File: src/rtl/conv3x3_mac_scheduler_if.sv
// Handshake and multiplier-port bundle for conv3x3_mac_scheduler.
// slave is the scheduler's view; master is the window source / multiplier / sink view.
interface conv3x3_mac_scheduler_if #(
   parameter int ACC_W = 20
);
   logic                    in_valid;
   logic                    in_ready;
   logic [71:0]             pix_in;
   logic [71:0]             coef_in;
   logic [7:0]              mul_a;
   logic [7:0]              mul_b;
   logic signed [15:0]      mul_p;
   logic                    out_valid;
   logic                    out_ready;
   logic signed [ACC_W-1:0] acc_out;
   logic                    busy;

   modport slave (
      input  in_valid, pix_in, coef_in, mul_p, out_ready,
      output in_ready, mul_a, mul_b, out_valid, acc_out, busy
   );

   modport master (
      output in_valid, pix_in, coef_in, mul_p, out_ready,
      input  in_ready, mul_a, mul_b, out_valid, acc_out, busy
   );
endinterface

File: src/rtl/conv3x3_mac_scheduler.sv
// Time-multiplexes one external 8x8 multiplier over the 9 taps of a 3x3 window and
// accumulates the products. Optional ReLU/clamp output stage via CONV_RELU_CLAMP_EN.
module conv3x3_mac_scheduler #(
   parameter int ACC_W = 20
`ifdef CONV_RELU_CLAMP_EN
   , parameter int SHIFT = 0
`endif
) (
   input logic                      clk,
   input logic                      rst,
   conv3x3_mac_scheduler_if.slave   bus
);

   typedef enum logic [1:0] {IDLE, MAC, DRAIN, OUT} state_e;

   state_e                  state_q, state_d;
   logic [3:0]              k_q;
   logic [71:0]             pix_q, coef_q;
   logic signed [15:0]      prod_q;
   logic                    pv_q;
   logic signed [ACC_W-1:0] acc_q, res_q;
   logic signed [ACC_W-1:0] acc_sum;
   logic                    accept;

`ifdef CONV_RELU_CLAMP_EN
   function automatic logic signed [ACC_W-1:0] relu_clamp(input logic signed [ACC_W-1:0] v);
      logic signed [ACC_W-1:0] s;
      s = v >>> SHIFT;
      if (s < 0)        return '0;
      else if (s > 255) return ACC_W'(255);
      else              return s;
   endfunction
`endif

   // The product register lags the multiply by one cycle, so the last tap lands in DRAIN.
   assign acc_sum = acc_q + ACC_W'(prod_q);

   always_ff @(posedge clk or posedge rst) begin
      if (rst) state_q <= IDLE;
      else     state_q <= state_d;
   end

   always_comb begin
      state_d       = state_q;
      accept        = 1'b0;
      bus.in_ready  = 1'b0;
      bus.out_valid = 1'b0;
      bus.busy      = 1'b1;
      bus.mul_a     = '0;
      bus.mul_b     = '0;
      case (state_q)
         IDLE: begin
            bus.busy     = 1'b0;
            bus.in_ready = 1'b1;
            if (bus.in_valid) begin
               accept  = 1'b1;
               state_d = MAC;
            end
         end
         MAC: begin
            bus.mul_a = pix_q[{k_q, 3'b000} +: 8];
            bus.mul_b = coef_q[{k_q, 3'b000} +: 8];
            if (k_q == 4'd8) state_d = DRAIN;
         end
         DRAIN: state_d = OUT;
         OUT: begin
            bus.out_valid = 1'b1;
            if (bus.out_ready) state_d = IDLE;
         end
         default: state_d = IDLE;
      endcase
   end

   always_ff @(posedge clk or posedge rst) begin
      if (rst) begin
         k_q    <= '0;
         pix_q  <= '0;
         coef_q <= '0;
         prod_q <= '0;
         pv_q   <= 1'b0;
         acc_q  <= '0;
         res_q  <= '0;
      end else begin
         if (accept) begin
            pix_q  <= bus.pix_in;
            coef_q <= bus.coef_in;
            acc_q  <= '0;
            k_q    <= '0;
         end
         if (state_q == MAC) begin
            prod_q <= bus.mul_p;
            k_q    <= k_q + 4'd1;
         end
         pv_q <= (state_q == MAC);
         if (pv_q) acc_q <= acc_sum;
         // Result register holds the previous window's value until the next DRAIN.
         if (state_q == DRAIN) begin
`ifdef CONV_RELU_CLAMP_EN
            res_q <= relu_clamp(acc_sum);
`else
            res_q <= acc_sum;
`endif
         end
      end
   end

   assign bus.acc_out = res_q;

endmodule
File: src/flat_wrapper.sv
// flat-port wrapper written by rule: the top's interface ports become plain ports
module conv3x3_mac_scheduler_flat 
#(
   parameter int ACC_W = 20

)
  (clk, rst, bus_in_valid, bus_pix_in, bus_coef_in, bus_mul_p, bus_out_ready, bus_in_ready, bus_mul_a, bus_mul_b, bus_out_valid, bus_acc_out, bus_busy);
  conv3x3_mac_scheduler_if #(.ACC_W(ACC_W)) bus_i ();
  input logic clk;
  input logic rst;
  input wire logic [$bits(bus_i.in_valid)-1:0] bus_in_valid;
  input wire logic [$bits(bus_i.pix_in)-1:0] bus_pix_in;
  input wire logic [$bits(bus_i.coef_in)-1:0] bus_coef_in;
  input wire logic [$bits(bus_i.mul_p)-1:0] bus_mul_p;
  input wire logic [$bits(bus_i.out_ready)-1:0] bus_out_ready;
  output wire logic [$bits(bus_i.in_ready)-1:0] bus_in_ready;
  output wire logic [$bits(bus_i.mul_a)-1:0] bus_mul_a;
  output wire logic [$bits(bus_i.mul_b)-1:0] bus_mul_b;
  output wire logic [$bits(bus_i.out_valid)-1:0] bus_out_valid;
  output wire logic [$bits(bus_i.acc_out)-1:0] bus_acc_out;
  output wire logic [$bits(bus_i.busy)-1:0] bus_busy;
  assign bus_i.in_valid = bus_in_valid;
  assign bus_i.pix_in = bus_pix_in;
  assign bus_i.coef_in = bus_coef_in;
  assign bus_i.mul_p = bus_mul_p;
  assign bus_i.out_ready = bus_out_ready;
  assign bus_in_ready = bus_i.in_ready;
  assign bus_mul_a = bus_i.mul_a;
  assign bus_mul_b = bus_i.mul_b;
  assign bus_out_valid = bus_i.out_valid;
  assign bus_acc_out = bus_i.acc_out;
  assign bus_busy = bus_i.busy;
  conv3x3_mac_scheduler #(.ACC_W(ACC_W)) u_core (.clk(clk), .rst(rst), .bus(bus_i));
endmodule
File: config.mk
export PLATFORM = asap7
export DESIGN_NAME = conv3x3_mac_scheduler_flat
export DESIGN_NICKNAME = d
export VERILOG_FILES = /design/src/rtl/conv3x3_mac_scheduler_if.sv /design/src/rtl/conv3x3_mac_scheduler.sv /design/src/flat_wrapper.sv
export SDC_FILE = /design/constraint.sdc
export NUM_CORES = 1
export LEC_CHECK = 0
export BUFFER_PORTS_ARGS = -buffer_cell BUFx4_ASAP7_75t_R
export CORE_MARGIN = 0.5
export CORE_UTILIZATION = 54
export CORNER = TC
export DETAILED_ROUTE_END_ITERATION = 16
export MAX_ROUTING_LAYER = M5
export PLACE_DENSITY = 0.88
export SYNTH_ARGS = -nofsm -noshare
export SYNTH_HDL_FRONTEND = slang
export SYNTH_SLANG_ARGS = --single-unit
File: constraint.sdc
# times in ps, capacitances in fF
create_clock -name clk -period 1800 [get_ports clk]
set_input_delay 90 -clock clk [delete_from_list [all_inputs] [get_ports clk]]
set_output_delay 90 -clock clk [all_outputs]
set_load 0.5 [all_outputs]
==> results of run 1 <==
-- layout make-up --
cell class	instances	share of cell area, %
tie cells	207	4.44
repair buffers	210	10.7
multi-input cells	763	38.4
clock buffers	40	3.02
clock inverters	3	0.243
inverters	125	2.72
well taps	130	1.86
flip-flops and latches	207	38.5
-- worst min path at each step --
stage | startpoint | endpoint | slack, ps | cells after the start
finish | bus_out_ready | u_core.state_q[0] | 13 | 2
global route | bus_out_ready | u_core.state_q[0] | 8 | 2
CTS | bus_out_ready | u_core.state_q[0] | 11 | 2
detailed placement | u_core.pix_q[34] | u_core.pix_q[34] | 72 | 2
global placement | u_core.bus.acc_out[3] | u_core.bus.acc_out[3] | 70 | 2
floorplan | u_core.bus.acc_out[3] | u_core.bus.acc_out[3] | 69 | 2
-- worst max-delay path, cell delays in order (launching register included) --
cell and delay, ps:
DFFASRHQNx1 157, INVx1 141, OA211x2 94, OR3x1 31, AO32x1 35, BUFx4 28
-- cell families (layout without fill, tap and decap cells) --
kind of cell / count (synthesis) / count (layout)
AND/OR/NAND/NOR: 377 / 377
AO/OA/AOI/OAI: 336 / 336
flip-flops: 207 / 207
buffers and inverters: 200 / 378
XOR/XNOR: 38 / 38
adder cells (fa/ha/maj): 12 / 12
other: 1 / 207
-- cells in the final DEF (no fill, tap or decap), drive strengths merged, types with 13 or more instances in the layout --
cell       instances
AND2              17
AND3              13
AO21              23
AO32              17
BUF              250
DFFASRHQN        207
INV              127
NAND2            174
OA21             185
OA211             69
OAI21             21
OR2               93
OR3               53
TIEHI            207
XNOR2             19
XOR2              19
-- per-layer routing --
layer	up-vias	routed length, microns	track usage [%]
M1	4422	-	-
M2	6589	1190	28.9
M3	856	1840	26.5
M4	162	470	3.83
M5	0	162	3.40
M6	0	0	-
M7	-	0	-
-- registers in the layout, indices dropped and copies added, names as in the netlist --
signal / count
u_core.pix_q: 72
u_core.coef_q: 72
u_core.acc_q: 20
u_core.prod_q: 16
u_core.pv_q: 1
u_core.k_q: 4
u_core.bus.acc_out: 20
u_core.state_q: 2
-- power by group --
group	internal (mW)	leakage (nW)	switching, mW	total [mW]
sequential	0.244	38.6	0.0581	0.303
combinational	0.299	94.7	0.226	0.525
clock	0.0649	8.53	0.0489	0.114
==> flow_summary.toml, run 1 <==
[floorplan]
dieArea_sq_um = 347
io_pins = 203
die_y_microns = 18.6
die_w_microns = 18.6
coreArea_sq_um = 308
fp-row-count = 65
start_util_pct = 54.5

[synthesis]
synth_seq_cells = 207
synthSimpleGateAreaFrac_pct = 19.9
ys_seq_area_share_pct = 46.7
yosysTopAreaCell = "DFFASRHQNx1"
ys_warn_count = 1
synth_comb_area_leader = "compound AO/OA/AOI/OAI gates"
yosys-top-cells-area = "DFFASRHQNx1 (47%), OA21x2 (11%), NAND2x1 (9.1%), OR2x2 (4.8%), OA211x2 (4.8%)"
synth-async-reset-ratio_pct = 100
syn_inst = 1171
synth.distinct_cells = 44
yosysMostFrequentCell = "DFFASRHQNx1"
yosys.area_share.adder_pct = 0.981
synth-compound-area-share_pct = 22.1
synth_area_per_cell_sq_um = 0.143
netlist_area_sq_um = 168
synthTopCellsByCount = "DFFASRHQNx1 (207), OA21x2 (185), NAND2x1 (174)"
synth_flop_cell = "DFFASRHQNx1"
synth_xor_xnor_area_share_pct = 3.66
yosys.area.top_type_share_pct = 46.7

[status]
status = "finished with violations"
violations = "slew limit"

[flow_run]
max_cap_viol_count = 0

[timing]
fin_ws_ps = 1107
relSlewSlack_pct = -34.2
post-route-min-period_ps = 693
post-route-period-util_pct = 38.5
hold_ws_ps = 13.3
tightest_slew_ps = 429
hold_viol = 0
skew_ps = 9.51
rsz0062_at_grt = "no"
setup_tns_ps = 0
setup_viol = 0
slew_violations = 66
max_freq_mhz = 1440

[cts]
hold_buffers = 0
cts_resized = 0
cts_root_buffer = "BUFx4"
clockBufferDepth = 3
tritoncts = "done"
clk_latency_ps = 102
postCtsSetupBuffers = 0
clock-sinks = 207
htree_levels = 1
clk_pin_slew_ps = 16
cts_buffers = 26

[worst_setup_path]
startpoint_type = "flop"
cp_max_fo = 37
critical_path_arrival_ps = 603
endpoint_kind = "output port"
r2r_start = "u_core.state_q[0]"
reg2reg_to = "u_core.state_q[0]"
r2r_slack_ps = 1344
crit_path_start = "u_core.k_q[1]"
r2r_cells = 5
crit_end = "bus_mul_a[5]"
critical_path_class = "reg -> out"
required_ps = 1710

[cells_and_area]
multiInputGateArea_sq_um = 78.3
finalNetCount = 1705
utilization_pct = 66.1
finalNonFillerCells = 1685
fillCellCount = 1493
areaGrowthSynthToFinish_pct = 21.3
antennaDiodeCount = 0
seqCellArea_sq_um = 78.5
drive_above_1_share_pct = 43.6
stdcell_area_sq_um = 204

[route]
wirelength_mm = 3.66
drcViolationCount = 0
routedWlPerCell_microns = 2.17
drt_iter0_drc = 436
antenna_left = 0
vias = 12000
dr.pass1.iters = 4
vias_per_cell = 7.14

[placement]
dp_hpwl_mm = 2.61
numPortBuffers = 202
gp_congestion = 0.625
placed_area_sq_um = 197
pre_cts_ws_ps = 1228
placedCellCount = 1641

[power_and_ir_drop]
p_leak_nw = 142
p_per_area_nw_per_um2 = 4620
ir_drop_mv = 1.39
total_power_mw = 0.941

[grt]
grt_max_degree = 184
grt_pass1_wl_mm = 5.68
grt_pass1_vias = 11300
overflow = 0
grt.total_usage_pct = 16.6

[worst_hold_path]
hold_path.class = "in -> reg"
Note: power is estimated with default switching activity, not from simulation.
==> inputs of run 2 (changes only) <==
Clock period 1800 ps to 675 ps, I/O delays scaled along.
==> run 2 against run 1 <==
Against the previous run:
- the flow now finishes without violations
- die area did not move
- cell count rose by 29%
- design area rose by 18%
- combinational power rose to 3.1 times the previous value
- non-clock buffer count rose by 487
- largest cell class unchanged
- largest power group unchanged
- highest routed layer unchanged
==> flow_summary.toml, run 2 (same netlist as run 1, synthesis figures left out) <==
[status]
status = "complete, no violations"

[grt]
overflow = 0
grt.total_usage_pct = 21.2
grt_pass1_vias = 13800
grt_pass1_wl_mm = 7.12
grt_max_degree = 157

[worst_setup_path]
crit_path_start = "u_core.k_q[0]"
startpoint_type = "flop"
cp_slowest_stage_delay_ps = 121
critical_path_arrival_ps = 516
cpMaxStageDelayCell = "DFFASRHQNx1"
critical_path_class = "reg -> out"
cp_max_fo = 93
path_cells = "BUFx10 -> NAND2x1 -> OA211x2 -> OR3x1 -> AO32x1 -> BUFx4"
required_ps = 641
endpoint_kind = "output port"
r2r_start = "u_core.state_q[0]"

[placement]
pre_cts_ws_ps = 272
numPortBuffers = 202
gp_congestion = 0.658
dp_hpwl_mm = 2.67

[power_and_ir_drop]
ir_drop_mv = 3.98
p_per_area_nw_per_um2 = 11600
p_leak_nw = 177

[timing]
rsz0062_at_grt = "no"
relSlewSlack_pct = 27.0
setup_tns_ps = 0
max_freq_mhz = 1820
hold_viol = 0
fin_ws_ps = 126
setup_viol = 0
tightest_slew_ps = 234
skew_ps = 9.38
post-route-min-period_ps = 550
post-route-period-util_pct = 81.4
slew_violations = 0

[floorplan]
io_pins = 203
start_util_pct = 54.5
coreArea_sq_um = 308
die_w_microns = 18.6
fp-row-count = 65
dieArea_sq_um = 347
die_y_microns = 18.6

[cts]
clockBufferDepth = 3
cts_root_buffer = "BUFx4"
clock-sinks = 207
tritoncts = "done"
cts_resized = 0
postCtsSetupBuffers = 0
cts_buffers = 26
htree_levels = 1
hold_buffers = 339
clk_pin_slew_ps = 15
clk_latency_ps = 102

[route]
route.m4.wl_microns = 784
antenna_left = 0
routedWlPerCell_microns = 2.42
routed-wl-m3_mm = 2.81
drt_iter0_drc = 652
wirelength_mm = 5.27
m2_length_mm = 1.32
drcViolationCount = 0
vias = 15600
vias_per_cell = 7.18
dr.pass1.iters = 4

[cells_and_area]
top_regs = "u_core.coef_q: 72 flops, u_core.pix_q: 72 flops"
drive_above_1_share_pct = 57.1
seqCellArea_sq_um = 78.5
areaGrowthSynthToFinish_pct = 42.7
finalNetCount = 2192
antennaDiodeCount = 0
final_cell_mix = "BUFx2 (495), DFFASRHQNx1 (207), TIEHIx1 (207), BUFx4 (205), OA21x2 (185)"
final_common_cell = "BUFx2"
fillCellCount = 1123
multiInputGateArea_sq_um = 78.3

[flow_run]
max_cap_viol_count = 0

[worst_hold_path]
worstHoldStart = "bus_mul_p[14]"
hold_path.class = "in -> reg"
## run 2: worst paths after layout
| kind | endpoint | slack [ps] | depth (start not counted) |
|---|---|---|---|
| min | u_core.prod_q[14] | 5 | 4 |
| min in group asynchronous | u_core.coef_q[5] | 11 | 4 |
| max reg2reg | u_core.coef_q[59] | 257 | 5 |
| max in group asynchronous | u_core.coef_q[34] | 476 | 5 |
| max | bus_mul_b[4] | 126 | 6 |
| min reg2reg | u_core.bus.acc_out[14] | 72 | 2 |
## run 2: final cells by class
class | count | area share (%)
inverter | 125 | 2.31
tie | 207 | 3.78
sequential | 207 | 32.8
tap | 130 | 1.58
timing repair buffer | 697 | 24.1
clock buffer | 44 | 2.73
multi-input combinational | 763 | 32.7
## run 2: metrics by stage
stage                     power [mW]  cell area, sq um  cells  hold slack [ps]  utilization, %
after floorplan                 1.97               177   1377             35.3               -
after CTS                       2.63               228   2027            -38.3            74.1
after global placement          2.18               197   1644             60.7            63.9
final                           2.78               240   2173             5.45            77.8
after global routing            2.84               240   2173             1.39            77.8
after detailed placement        2.20               197   1644             62.8            63.9
## run 2: routing by layer
metal  share of wire [%]  vias to the layer above  track usage (%)
M7                     0                        -                -
M6                     0                        0                -
M5                   6.6                        0             6.46
M4                    15                      314             4.28
M3                    53                     1804             35.7
M2                    25                     8076             33.3
M1                     -                     5398                -
## run 2: where the power goes
part           leakage (nW)  switching, mW  internal, mW
registers              38.6          0.166         0.652
logic                   130          0.710         0.939
clock network          8.65          0.135         0.180
## run 2: critical path, delay by kind of cell (launching register included)
kind / cells / cell delay, ps
buf+inv: 2 / 91
flops: 1 / 121
simple gates: 2 / 53
compound gates: 2 / 84
==> inputs of run 3 (changes only) <==
Settings changed: ABC_AREA from default to 1, CORE_UTILIZATION 54 to 52.
Clock period 675 ps to 500 ps, I/O delays scaled along.
==> run 3 against run 2 <==
Against the previous run:
- the run now ends with hold timing unresolved
- combinational power is 33% higher
- setup slack lost 110 ps
- via count fell by 0.49%
- routed wire length rose by 0.25%
- worst hold slack got worse by 16 ps
- sequential power up 38%
- first-iteration DRC count is 23% lower
- clock skew grew 1.8 ps
- utilization up 0.15 points
- critical endpoint is now bus_mul_b[0]
- largest power group unchanged
==> flow_summary.toml, run 3 <==
[floorplan]
coreArea_sq_um = 311
dieArea_sq_um = 354
start_util_pct = 53.0
fp-row-count = 65
io_pins = 203
die_w_microns = 18.8
die_y_microns = 18.8

[cts]
clockBufferDepth = 3
htree_levels = 1
clock-sinks = 207
clk_pin_slew_ps = 17
cts_root_buffer = "BUFx4"
tritoncts = "done"
hold_buffers = 333
cts_buffers = 26
cts_resized = 0
clk_latency_ps = 103
postCtsSetupBuffers = 0

[cells_and_area]
seqCellArea_sq_um = 78.5
multiInputGateArea_sq_um = 76.4
final_cell_mix = "BUFx2 (569), AO21x1 (245), NOR2x1 (214), DFFASRHQNx1 (207), TIEHIx1 (207)"
top_regs = "u_core.coef_q: 72 flops, u_core.pix_q: 72 flops"
antennaDiodeCount = 0
finalNetCount = 2237
stdcell_area_sq_um = 242
areaGrowthSynthToFinish_pct = 47.0
final_common_cell = "BUFx2"
fillCellCount = 1058
drive_above_1_share_pct = 43.0
finalNonFillerCells = 2219
utilization_pct = 77.9

[power_and_ir_drop]
ir_drop_mv = 7.73
p_per_area_nw_per_um2 = 15600
p_leak_nw = 169
total_power_mw = 3.77

[route]
vias = 15500
drt_iter0_drc = 499
drcViolationCount = 0
vias_per_cell = 6.99
dr.pass1.iters = 6
wirelength_mm = 5.28
routedWlPerCell_microns = 2.38
antenna_left = 0

[timing]
tightest_slew_ps = 284
slew_violations = 0
relSlewSlack_pct = 11.3
post-route-period-util_pct = 97.0
hold_viol = 9
hold_ws_ps = -10.9
skew_ps = 11.2
setup_viol = 0
rsz0062_at_grt = "no"
fin_ws_ps = 14.8
max_freq_mhz = 2060
setup_tns_ps = 0
post-route-min-period_ps = 485

[worst_setup_path]
critical_path_class = "reg -> out"
cp_max_fo = 66
startpoint_type = "flop"
endpoint_kind = "output port"
critical_path_arrival_ps = 460
required_ps = 475

[status]
violations = "hold timing"
status = "finished with violations"

[synthesis]
yosysTopAreaCell = "DFFASRHQNx1"
yosys-top-cells-area = "DFFASRHQNx1 (48%), AO21x1 (13%), NOR2x1 (11%), AOI21x1 (6.6%), XOR2x2 (2.4%)"
synth.distinct_cells = 35
synth_seq_cells = 207
netlist_area_sq_um = 165
synth_area_per_cell_sq_um = 0.145
synthTopCellsByCount = "AO21x1 (245), NOR2x1 (214), DFFASRHQNx1 (207)"
ys_seq_area_share_pct = 47.6
synth_flop_cell = "DFFASRHQNx1"
ys_warn_count = 1
syn_inst = 1137
synth-async-reset-ratio_pct = 100
yosys.area.top_type_share_pct = 47.6
yosysMostFrequentCell = "AO21x1"

[grt]
use_m2_pct = 32.5
grt_max_degree = 163
use_m4_pct = 3.45
grt_pass1_vias = 13200
use_m3_pct = 34.4
grt.total_usage_pct = 19.9
grt_pass1_wl_mm = 6.83
overflow = 0
grt_busiest_layer = "M3"

[worst_hold_path]
hold_path.class = "in -> async"

[flow_run]
max_cap_viol_count = 0

[placement]
gp_congestion = 0.636
placedCellCount = 1613
pre_cts_ws_ps = 142
placed_area_sq_um = 194
numPortBuffers = 202
dp_hpwl_mm = 2.53
## run 3: cell types whose count changed in the layout (fill, tap and decap cells not counted), moves of 11 or more
cell     previous run  this run
AO21x1             21       245
NOR2x1             11       214
OA21x2            185         7
NAND2x1           174        30
OR2x2              93         1
AOI21x1             3        93
BUFx2             495       569
OA211x2            69         0
INVx1             122        74
OR3x1              53        37
XNOR2x2            17         4
MAJx2              11         0
## run 3: worst max-delay path, cell delays in order (launching register included)
cell and delay (ps):
DFFASRHQNx1 68, BUFx3 75, AND2x2 61, AND2x2 45, AO32x1 48, BUFx4 29
## run 3: logic make-up (layout without fill, tap and decap cells)
family / after synthesis / count (layout) / synth area share [%]
adder cells (fa/ha/maj): 1 / 1 / 0.124
AO/OA/AOI/OAI: 410 / 410 / 24.9
flip-flops: 207 / 207 / 47.6
AND/OR/NAND/NOR: 319 / 319 / 17.6
XOR/XNOR: 38 / 38 / 3.78
other: 1 / 207 / 0.0265
buffers and inverters: 161 / 907 / 6.00
## run 3: metal layers
layer  share of wire (%)  up-vias  routed length (microns)
M7                     0        -                        0
M2                    26     8060                     1380
M6                     0        0                        0
M4                    14      288                      735
M1                     -     5421                        -
M3                    54     1747                     2850
M5                   6.0        0                      317
## run 3: worst paths after layout
check | slack (ps) | to | cells after the start | start
max | 15 | bus_mul_b[0] | 5 | u_core.k_q[0]
min | -11 | u_core.coef_q[56] | 4 | rst
max reg2reg | 90 | u_core.pix_q[15] | 5 | u_core.state_q[1]
min reg2reg | 67 | u_core.acc_q[8] | 1 | u_core.acc_q[8]
max in group asynchronous | 354 | u_core.k_q[0] | 5 | rst
min in group clk | -0.6 | u_core.coef_q[52] | 5 | bus_coef_in[52]
## run 3: cell type report
cell class	count	area share (%)
Clock buffer	44	2.87
Clock inverter	1	0.144
Inverter	86	1.65
Multi-Input combinational cell	768	31.6
Sequential cell	207	32.4
Tap cell	130	1.57
Tie cell	207	3.74
Timing Repair Buffer	776	26.1
## run 3: where the power goes
group	internal, mW	switching [mW]	total [mW]	leakage, nW
logic	1.11	1.08	2.19	124
registers	0.855	0.273	1.13	35.9
clock network	0.264	0.189	0.452	9.50
